`src/rtl/hazard_detect_pkg.sv`:
```
// Shared defines for the ID-stage hazard detector: RV32 major opcodes,
// forwarding codes, FSM state type and opcode-class decode helpers.
package hazard_detect_pkg;

    localparam logic [6:0] OPC_LOAD   = 7'b0000011;
    localparam logic [6:0] OPC_STORE  = 7'b0100011;
    localparam logic [6:0] OPC_BRANCH = 7'b1100011;
    localparam logic [6:0] OPC_JAL    = 7'b1101111;
    localparam logic [6:0] OPC_JALR   = 7'b1100111;
    localparam logic [6:0] OPC_OP     = 7'b0110011;
    localparam logic [6:0] OPC_OP_IMM = 7'b0010011;
    localparam logic [6:0] OPC_LUI    = 7'b0110111;
    localparam logic [6:0] OPC_AUIPC  = 7'b0010111;

    // Forwarding codes seen by the EX stage
    localparam logic [2:0] FWD_NONE    = 3'd0;
    localparam logic [2:0] FWD_EX_RS1  = 3'd1;
    localparam logic [2:0] FWD_EX_RS2  = 3'd2;
    localparam logic [2:0] FWD_MEM_RS1 = 3'd3;
    localparam logic [2:0] FWD_MEM_RS2 = 3'd4;

    typedef enum logic {
        ST_IDLE  = 1'b0,
        ST_STALL = 1'b1
    } hz_state_t;

    function automatic logic op_uses_rs1(input logic [6:0] op);
        return (op == OPC_JALR) || (op == OPC_LOAD) || (op == OPC_OP_IMM) ||
               (op == OPC_BRANCH) || (op == OPC_STORE) || (op == OPC_OP);
    endfunction

    function automatic logic op_uses_rs2(input logic [6:0] op);
        return (op == OPC_BRANCH) || (op == OPC_STORE) || (op == OPC_OP);
    endfunction

    // Branches and stores are the only classes without a destination
    function automatic logic op_writes_rd(input logic [6:0] op);
        return (op != OPC_BRANCH) && (op != OPC_STORE);
    endfunction

endpackage

```
`src/rtl/hazard_detect_src_match.sv`:
```
// Source-vs-destination comparator for one tracking slot. Produces BASE when
// rs1 matches, BASE+1 when only rs2 matches, FWD_NONE otherwise. x0 never
// matches because it is never a real producer.
module src_match
    import hazard_detect_pkg::*;
#(
    parameter int         REG_AW = 5,
    parameter logic [2:0] BASE   = FWD_EX_RS1
) (
    input  logic [REG_AW-1:0] rs1,
    input  logic [REG_AW-1:0] rs2,
    input  logic              use1,
    input  logic              use2,
    input  logic [REG_AW-1:0] rd,
    input  logic              wen,
    output logic [2:0]        code
);

    // rs1 takes priority over rs2 when both hit the same producer
    always_comb begin
        code = FWD_NONE;
        if (wen && (rd != '0)) begin
            if (use1 && (rs1 == rd)) begin
                code = BASE;
            end else if (use2 && (rs2 == rd)) begin
                code = BASE + 3'd1;
            end
        end
    end

endmodule

```
`src/rtl/hazard_detect.sv`:
```
// ID-stage hazard detector: tracks the destinations of the instructions in
// EX and MEM, produces registered forwarding codes for EX, a one-cycle
// load-use stall and the redirect flush.
// Optional feature: define HAZARD_PERF_CNT_EN to add the saturating
// stall_cnt performance counter port.
module hazard_detect
    import hazard_detect_pkg::*;
#(
    parameter int REG_AW = 5,
    parameter int CNT_W  = 16
) (
    input  logic              clk,
    input  logic              rst_n,
    input  logic              id_valid,
    input  logic [6:0]        id_op,
    input  logic [REG_AW-1:0] id_rs1,
    input  logic [REG_AW-1:0] id_rs2,
    input  logic [REG_AW-1:0] id_rd,
    input  logic              ex_redirect,
    output logic              stall,
    output logic              flush,
    output logic              is_hazard1,
    output logic              is_hazard2,
    output logic [2:0]        hazard_reg1,
    output logic [2:0]        hazard_reg2
`ifdef HAZARD_PERF_CNT_EN
    ,
    output logic [CNT_W-1:0]  stall_cnt
`endif
);

    logic              use1;
    logic              use2;
    logic              wr_rd;
    logic              is_ld;
    logic [REG_AW-1:0] ex_rd;
    logic              ex_wen;
    logic              ex_load;
    logic [REG_AW-1:0] mem_rd;
    logic              mem_wen;
    logic              mem_load;
    logic [2:0]        code_ex;
    logic [2:0]        code_mem;
    logic              load_use;
    logic              bubble;
    hz_state_t         state;
    hz_state_t         state_nxt;

    // Opcode-class decode of the ID instruction
    always_comb begin
        use1  = op_uses_rs1(id_op);
        use2  = op_uses_rs2(id_op);
        wr_rd = op_writes_rd(id_op) && (id_rd != '0);
        is_ld = (id_op == OPC_LOAD);
    end

    src_match #(.REG_AW(REG_AW), .BASE(FWD_EX_RS1)) u_match_ex (
        .rs1  (id_rs1),
        .rs2  (id_rs2),
        .use1 (use1),
        .use2 (use2),
        .rd   (ex_rd),
        .wen  (ex_wen),
        .code (code_ex)
    );

    src_match #(.REG_AW(REG_AW), .BASE(FWD_MEM_RS1)) u_match_mem (
        .rs1  (id_rs1),
        .rs2  (id_rs2),
        .use1 (use1),
        .use2 (use2),
        .rd   (mem_rd),
        .wen  (mem_wen),
        .code (code_mem)
    );

    // A load in EX cannot forward yet; any used source matching it must wait
    assign load_use = id_valid && ex_load && (code_ex != FWD_NONE);
    assign flush    = ex_redirect;
    assign bubble   = stall || ex_redirect || !id_valid;

    // FSM state register
    always_ff @(posedge clk or negedge rst_n) begin
        if (!rst_n) begin
            state <= ST_IDLE;
        end else begin
            state <= state_nxt;
        end
    end

    // FSM next state: a stall always lasts exactly one cycle
    always_comb begin
        state_nxt = ST_IDLE;
        case (state)
            ST_IDLE:  state_nxt = (load_use && !ex_redirect) ? ST_STALL : ST_IDLE;
            ST_STALL: state_nxt = ST_IDLE;
            default:  state_nxt = ST_IDLE;
        endcase
    end

    // FSM outputs: redirect overrides the stall
    always_comb begin
        stall = 1'b0;
        if (state == ST_IDLE) begin
            stall = load_use && !ex_redirect;
        end
    end

    // EX/MEM tracking slots; EX takes a bubble when ID does not advance
    always_ff @(posedge clk or negedge rst_n) begin
        if (!rst_n) begin
            ex_rd    <= '0;
            ex_wen   <= 1'b0;
            ex_load  <= 1'b0;
            mem_rd   <= '0;
            mem_wen  <= 1'b0;
            mem_load <= 1'b0;
        end else begin
            mem_rd   <= ex_rd;
            mem_wen  <= ex_wen;
            mem_load <= ex_load;
            if (bubble) begin
                ex_rd   <= '0;
                ex_wen  <= 1'b0;
                ex_load <= 1'b0;
            end else begin
                ex_rd   <= id_rd;
                ex_wen  <= wr_rd;
                ex_load <= is_ld;
            end
        end
    end

    // Forwarding codes travel into EX together with the instruction
    always_ff @(posedge clk or negedge rst_n) begin
        if (!rst_n) begin
            hazard_reg1 <= FWD_NONE;
            hazard_reg2 <= FWD_NONE;
            is_hazard1  <= 1'b0;
            is_hazard2  <= 1'b0;
        end else if (bubble) begin
            hazard_reg1 <= FWD_NONE;
            hazard_reg2 <= FWD_NONE;
            is_hazard1  <= 1'b0;
            is_hazard2  <= 1'b0;
        end else begin
            hazard_reg1 <= code_ex;
            hazard_reg2 <= code_mem;
            is_hazard1  <= (code_ex != FWD_NONE);
            is_hazard2  <= (code_mem != FWD_NONE);
        end
    end

`ifdef HAZARD_PERF_CNT_EN
    // Saturating count of load-use stall cycles
    always_ff @(posedge clk or negedge rst_n) begin
        if (!rst_n) begin
            stall_cnt <= '0;
        end else if (stall && (stall_cnt != '1)) begin
            stall_cnt <= stall_cnt + 1'b1;
        end
    end
`else
    logic [CNT_W-1:0] unused_cnt_w;
    assign unused_cnt_w = '0;
`endif

endmodule

```
`config.mk`:
```
export PLATFORM = ihp-sg13g2
export DESIGN_NAME = hazard_detect
export DESIGN_NICKNAME = d
export VERILOG_FILES = /design/src/rtl/hazard_detect_pkg.sv /design/src/rtl/hazard_detect_src_match.sv /design/src/rtl/hazard_detect.sv
export SDC_FILE = /design/constraint.sdc
export NUM_CORES = 1
export LEC_CHECK = 0
export ABC_CLOCK_PERIOD_IN_PS = 1200
export BUFFER_PORTS_ARGS = -buffer_cell sg13g2_buf_4
export CAP_MARGIN = 20
export CELL_PAD_IN_SITES_DETAIL_PLACEMENT = 0
export CELL_PAD_IN_SITES_GLOBAL_PLACEMENT = 1
export CORE_MARGIN = 20
export CORE_UTILIZATION = 40
export CTS_CLUSTER_DIAMETER = 30
export CTS_CLUSTER_SIZE = 4
export DETAILED_ROUTE_END_ITERATION = 6
export PLACE_DENSITY_LB_ADDON = 0.2
export SYNTH_ARGS = -nofsm -noshare
export SYNTH_HDL_FRONTEND = slang
export SYNTH_SLANG_ARGS = --single-unit
```
`constraint.sdc`:
```
create_clock -name clk -period 1.2 [get_ports clk]
set_clock_uncertainty 0.1 [all_clocks]
set_input_delay 0.12 -clock clk [delete_from_list [all_inputs] [get_ports clk]]
set_output_delay 0.12 -clock clk [all_outputs]
set_load 0.01 [all_outputs]
```
==> results.sh, run 1 <==
export IMPL_outcome="finished with violations"
export IMPL_violations="negative setup slack"
export IMPL_layout_common_cells="buf_4 (33), dfrbpq_1 (16), buf_1 (15)"
export IMPL_ys_top_cells_by_area="dfrbpq_1 (54%), xor2_1 (11%), xnor2_1 (4.8%)"
export IMPL_die_area_um2=11600
export IMPL_htreeDepth=2
export IMPL_max_freq_mhz=787
export IMPL_drv_fanout=0
export IMPL_std_cell_rows=17
export IMPL_multi_input_area_um2=855
export IMPL_port_buffers=34
export IMPL_via_count=829
export IMPL_synth_seq_cells=20
export IMPL_place_congestion=0.573
export IMPL_firstDrtPassIters=4
export IMPL_fin_crit_sh_pct=106
export IMPL_yosysUniqueCellTypes=24
export IMPL_coreArea_um2=4320
export IMPL_die_x_um=108
export IMPL_power_per_cell_area_nw_per_um2=465
export IMPL_hold_violations=0
export IMPL_crit_fanout=4
export IMPL_cts_root_buf="buf_2"
export IMPL_hp_class="in -> async"
export IMPL_wl_per_cell_um=23.2
export IMPL_swShare_pct=15.3
export IMPL_cts_tree="built"
export IMPL_dp_hpwl_um=2940
export IMPL_fin_crit_ns=1.27
export IMPL_max_vdd_ir_drop_v=0.00233
export IMPL_diodes=0
export IMPL_fillerInstances=208
export IMPL_startpoint_type="flop"
export IMPL_seq_area_frac_synth_pct=53.5
export IMPL_grt_pass1_wl_um=5720
export IMPL_die_y_um=108
export IMPL_postSynthCellCount=101
export IMPL_start_util_pct=42.4
export IMPL_power_leakage_nw=123
export IMPL_route_detailed_drc=0
export IMPL_crit_type="reg -> out"
export IMPL_switchingPower_mw=0.196
export IMPL_max_slew_margin_pct=92.5
export IMPL_drive_gt1_share_pct=40.7
export IMPL_gr_total_overflow=0
export IMPL_via_per_inst=5.12
export IMPL_layout_setup_ws_ns=-0.0707
export IMPL_grtUsageTotal_pct=4.85
export IMPL_regArea_um2=987
export IMPL_tns_ns=-0.622
export IMPL_clock_sinks=20
export IMPL_total_power_mw=1.28
export IMPL_routed_wl_um=3760
export IMPL_rsz0062_at_grt="true"
export IMPL_setup_worst_path_start="ex_rd[1]"
export IMPL_p_seq_share_pct=72.2
export IMPL_critical_path_arrival_ns=1.05
export IMPL_ant_nets=0
export IMPL_crit_required_ns=0.98
export IMPL_end_kind="output pin"
export IMPL_clockPowerShare_pct=16.6
export IMPL_synth_top_area_cell="dfrbpq_1"
export IMPL_synth_avg_cell_area_um2=18.1
export IMPL_clk_pin_slew_ns=0.05
export IMPL_syn_nets=127
export IMPL_syn_to_final_growth_pct=50.4
export IMPL_synth_area_um2=1830
export IMPL_cts_made_buffers=5
export IMPL_yosysWarnings=1
export IMPL_mostFrequentLayoutCell="buf_4"
export IMPL_grt_pass1_vias=888
export IMPL_nets=190
export IMPL_ioPinCount=36
export IMPL_grt_max_degree=9
export IMPL_pwr_share_comb_pct=11.2
export IMPL_tightest_slew_ns=0.189
export IMPL_n_tap_cell=0
export IMPL_synth_top_cell_area_share_pct=53.5
export IMPL_drv_cap=0
export IMPL_ctsLongestPathBuffers=2
export IMPL_r2r_start="ex_rd[1]"
export IMPL_clock_latency_ns=0.19
export IMPL_maxSlewViolCount=0
export IMPL_drt_initial_drc_count=40
export IMPL_antenna_found_initial=0
export IMPL_p_int_mw=1.09
export IMPL_setup_viol=12
[stage by stage]
stage	hold slack (ns)	std cells	setup WS, ns	utilization, %	area [µm²]
final	0.0339	162	-0.0707	63.8	2750
after global routing	0.0106	162	-0.165	63.8	2750
after CTS	0.0259	162	-0.0610	60.3	2610
after detailed placement	0.0971	141	-0.0772	54.8	2370
after global placement	0.0958	141	-0.0492	54.8	2370
after floorplan	0.0932	101	0.106	-	1830
[registers in the layout (all words and copies together), names as in the netlist]
| signal | count |
|---|---|
| ex_load | 1 |
| mem_wen | 1 |
| hazard_reg1 | 2 |
| ex_wen | 1 |
| ex_rd | 5 |
| hazard_reg2 | 2 |
| state | 1 |
| mem_rd | 5 |
| is_hazard1 | 1 |
| is_hazard2 | 1 |
[kinds of logic after synthesis]
logic type / count (synthesis) / synth area share (%)
AO/OA/AOI/OAI: 6 / 3.37
XOR/XNOR: 20 / 15.9
buffers and inverters: 10 / 4.26
flip-flops: 20 / 53.5
other: 1 / 0.396
AND/OR/NAND/NOR: 44 / 22.6
[Yosys cell counts]
library cell / n
nor3_1: 8
nor2_1: 10
nand4_1: 3
a21oi_2: 1
nor2b_1: 2
xnor2_1: 6
or2_1: 1
inv_1: 6
nand3b_1: 4
tielo: 1
nor4_1: 4
a21oi_1: 3
xor2_1: 14
and2_1: 1
a22oi_1: 1
buf_8: 1
nand2b_1: 1
buf_1: 3
nand2_1: 6
nand3_1: 2
and3_1: 1
o21ai_1: 1
nor4_2: 1
dfrbpq_1: 20
[routing by layer]
layer	global-route usage [%]	vias to the layer above	routed length, µm
Metal2	13.1	349	2090
Metal5	0	-	0
Metal4	0	0	37
Metal1	-	475	-
Metal3	7.06	5	1630
[power by group through the flow]
| stage | clock (mW) | combinational [mW] | sequential [mW] |
|---|---|---|---|
| 2_1_floorplan | 0 | 0.0482 | 0.935 |
| 3_3_place_gp | 0 | 0.120 | 0.937 |
| 3_5_place_dp | 0 | 0.122 | 0.938 |
| 4_1_cts | 0.218 | 0.137 | 0.925 |
| 5_1_grt | 0.247 | 0.156 | 0.924 |
| 6_report | 0.213 | 0.143 | 0.925 |
[worst max-delay path: stages, from the launching register on]
cell,delay [ns]
dfrbpq_2,0.21
xor2_1,0.11
nor3_2,0.10
nand4_1,0.13
buf_2,0.12
a21oi_2,0.10
buf_8,0.10
[final timing paths]
path / endpoint / slack (ns) / depth (start not counted)
hold reg to reg: mem_wen / 0.11 / 0
hold / removal: hazard_reg2[1] / 0.03 / 1
max in group asynchronous: hazard_reg1[1] / 0.72 / 2
setup reg to reg: hazard_reg2[2] / -0.06 / 9
min in group clk: ex_load / 0.05 / 4
setup / recovery: stall / -0.07 / 6
[repair_timing]
| action | CTS | global route |
|---|---|---|
| setup buffers | 12 | 8 |
| endpoints found under the setup margin | 3 | 15 |
| resized for setup | 8 | 21 |
| cloned | 0 | 0 |
| hold endpoints to repair | 5 | 0 |
| hold buffers | 5 | 0 |
| pin swaps | 6 | 16 |
[area by class of cell]
cell class / instances / area share [%]
Inverter: 6 / 1.19
Tie cell: 1 / 0.264
Timing Repair Buffer: 60 / 30.0
Multi-Input combinational cell: 70 / 31.0
Clock buffer: 5 / 1.65
Sequential cell: 20 / 35.8
Power figures use the tool's default switching activity.
==> run 2, diff against run 1 <==
--- a/config.mk
+++ b/config.mk
@@ -16,6 +16,7 @@
 export CTS_CLUSTER_SIZE = 4
 export DETAILED_ROUTE_END_ITERATION = 6
 export PLACE_DENSITY_LB_ADDON = 0.2
+export RECOVER_POWER = 100
 export SYNTH_ARGS = -nofsm -noshare
 export SYNTH_HDL_FRONTEND = slang
 export SYNTH_SLANG_ARGS = --single-unit
==> run 2 against run 1 <==
Sequential power barely moved. Non-clock buffer count did not move. The flow still finishes with violations (negative setup slack). Largest power group unchanged. First-iteration DRC count did not move. Worst setup slack barely moved. Core utilization fell by 0.17 points. Hold slack improved by 0.017 ns. Critical path depth did not move.
==> results.sh, run 2 (same netlist as run 1, synthesis figures left out) <==
export IMPL_dp_hpwl_um=2940
export IMPL_ctsLongestPathBuffers=2
export IMPL_gr_total_overflow=0
export IMPL_swShare_pct=15.3
export IMPL_tightest_slew_ns=0.193
export IMPL_metal2_usage_pct=13.1
export IMPL_routed_wl_um=3770
export IMPL_fin_crit_sh_pct=106
export IMPL_post_route_util_pct=63.6
export IMPL_grtUsagemetal3_pct=7.06
export IMPL_drv_fanout=0
export IMPL_coreArea_um2=4320
export IMPL_grt_pass1_wl_um=5720
export IMPL_startpoint_type="flop"
export IMPL_drt_initial_drc_count=40
export IMPL_syn_to_final_growth_pct=50.0
export IMPL_crit_slowest_cell="dfrbpq_2"
export IMPL_antenna_found_initial=0
export IMPL_drv_cap=0
export IMPL_cts_tree="built"
export IMPL_ioPinCount=36
export IMPL_p_int_mw=1.08
export IMPL_clk_pin_slew_ns=0.05
export IMPL_clock_sinks=20
export IMPL_power_per_cell_area_nw_per_um2=466
export IMPL_total_power_mw=1.28
export IMPL_layout_setup_ws_ns=-0.0708
export IMPL_power_leakage_nw=123
export IMPL_wl_per_cell_um=23.3
export IMPL_n_tap_cell=0
export IMPL_diodes=0
export IMPL_pwr_share_comb_pct=11.1
export IMPL_rsz0062_at_grt="true"
export IMPL_max_slew_margin_pct=92.3
export IMPL_ant_nets=0
export IMPL_end_kind="output pin"
export IMPL_top_regs="ex_rd x5, mem_rd x5"
export IMPL_max_freq_mhz=787
export IMPL_crit_type="reg -> out"
export IMPL_fin_crit_ns=1.27
export IMPL_nets=190
export IMPL_htreeDepth=2
export IMPL_mostFrequentLayoutCell="buf_4"
export IMPL_via_count=826
export IMPL_p_seq_share_pct=72.3
export IMPL_place_congestion=0.573
export IMPL_hp_class="in -> reg"
export IMPL_die_area_um2=11600
export IMPL_metal4_usage_pct=0
export IMPL_grt_busiest_layer="Metal2"
export IMPL_critical_path_arrival_ns=1.05
export IMPL_layout_common_cells="buf_4 (32), dfrbpq_1 (16), buf_1 (16)"
export IMPL_setup_viol=12
export IMPL_grt_pass1_vias=888
export IMPL_start_util_pct=42.4
export IMPL_route_detailed_drc=0
export IMPL_die_y_um=108
export IMPL_via_per_inst=5.10
export IMPL_crit_required_ns=0.98
export IMPL_switchingPower_mw=0.196
export IMPL_max_vdd_ir_drop_v=0.00233
export IMPL_die_x_um=108
export IMPL_hold_violations=0
export IMPL_crit_chain="xor2_1 > nor3_2 > nand4_1 > buf_2 > a21oi_2 > buf_8"
export IMPL_final_area_um2=2750
export IMPL_grt_max_degree=9
export IMPL_crit_fanout=4
export IMPL_std_cell_rows=17
export IMPL_clock_latency_ns=0.19
export IMPL_grtUsageTotal_pct=4.85
export IMPL_clockPowerShare_pct=16.6
export IMPL_slowest_delay_ns=0.21
export IMPL_drive_gt1_share_pct=40.1
export IMPL_outcome="finished with violations"
export IMPL_violations="negative setup slack"
export IMPL_place_area_um2=2370
export IMPL_maxSlewViolCount=0
export IMPL_firstDrtPassIters=4
export IMPL_cts_root_buf="buf_2"
export IMPL_whs_ns=0.0504
export IMPL_cts_made_buffers=5
export IMPL_port_buffers=34
export IMPL_dpl_worst_slack_ns=-0.0772
-- run 2: cell types whose count changed in the layout (fill, tap and decap cells not counted) --
cell   delta
buf_4     -1
buf_1     +1
-- run 2: repair_timing --
| item | in CTS | in global routing |
|---|---|---|
| pin swaps | 6 | 16 |
| endpoints found under the setup margin | 3 | 15 |
| setup buffers | 12 | 8 |
| gates resized for setup | 8 | 21 |
| hold endpoints to repair | 5 | 0 |
| hold buffers | 5 | 0 |
-- run 2: critical path: cells and delay by family, from the launching register on --
family                 cells  cell delay, ns
buffers and inverters      2            0.22
XOR/XNOR                   1            0.11
AND/OR/NAND/NOR            2            0.23
AO/OA/AOI/OAI              1            0.10
flip-flops                 1            0.21
-- run 2: path summary, 6_finish.rpt --
| path | slack (ns) | cells past startpoint | end | start |
|---|---|---|---|---|
| min reg2reg | 0.11 | 0 | mem_wen | ex_wen |
| max | -0.07 | 6 | stall | ex_rd[1] |
| min | 0.05 | 4 | ex_load | id_op[5] |
| min in group asynchronous | 0.13 | 1 | hazard_reg2[1] | rst_n |
| max in group asynchronous | 0.62 | 2 | hazard_reg1[1] | rst_n |
| max reg2reg | -0.06 | 9 | hazard_reg2[2] | ex_rd[1] |
-- run 2: final cells by class --
class,count,area [µm²]
multi-input combinational,70,855
inverter,6,32.7
sequential,20,987
timing repair buffer,60,820
clock buffer,5,45.4
fill,209,1570
tie,1,7.26
-- run 2: power by group through the flow --
stage | sequential (mW) | clock (mW) | combinational, mW
finish | 0.925 | 0.212 | 0.142
global route | 0.924 | 0.247 | 0.154
CTS | 0.925 | 0.218 | 0.137
floorplan | 0.935 | 0 | 0.0482
detailed placement | 0.938 | 0 | 0.122
global placement | 0.937 | 0 | 0.120
-- run 2: layer usage --
metal	up-vias	wire length [µm]
Metal5	-	0
Metal4	0	37
Metal3	5	1630
Metal2	347	2100
Metal1	474	-
-- run 2: metrics by stage --
stage                     instances  TNS [ns]
after floorplan                 101         0
after global placement          141    -0.473
after detailed placement        141    -0.789
after CTS                       162    -0.231
after global routing            162     -1.49
final                           162    -0.625
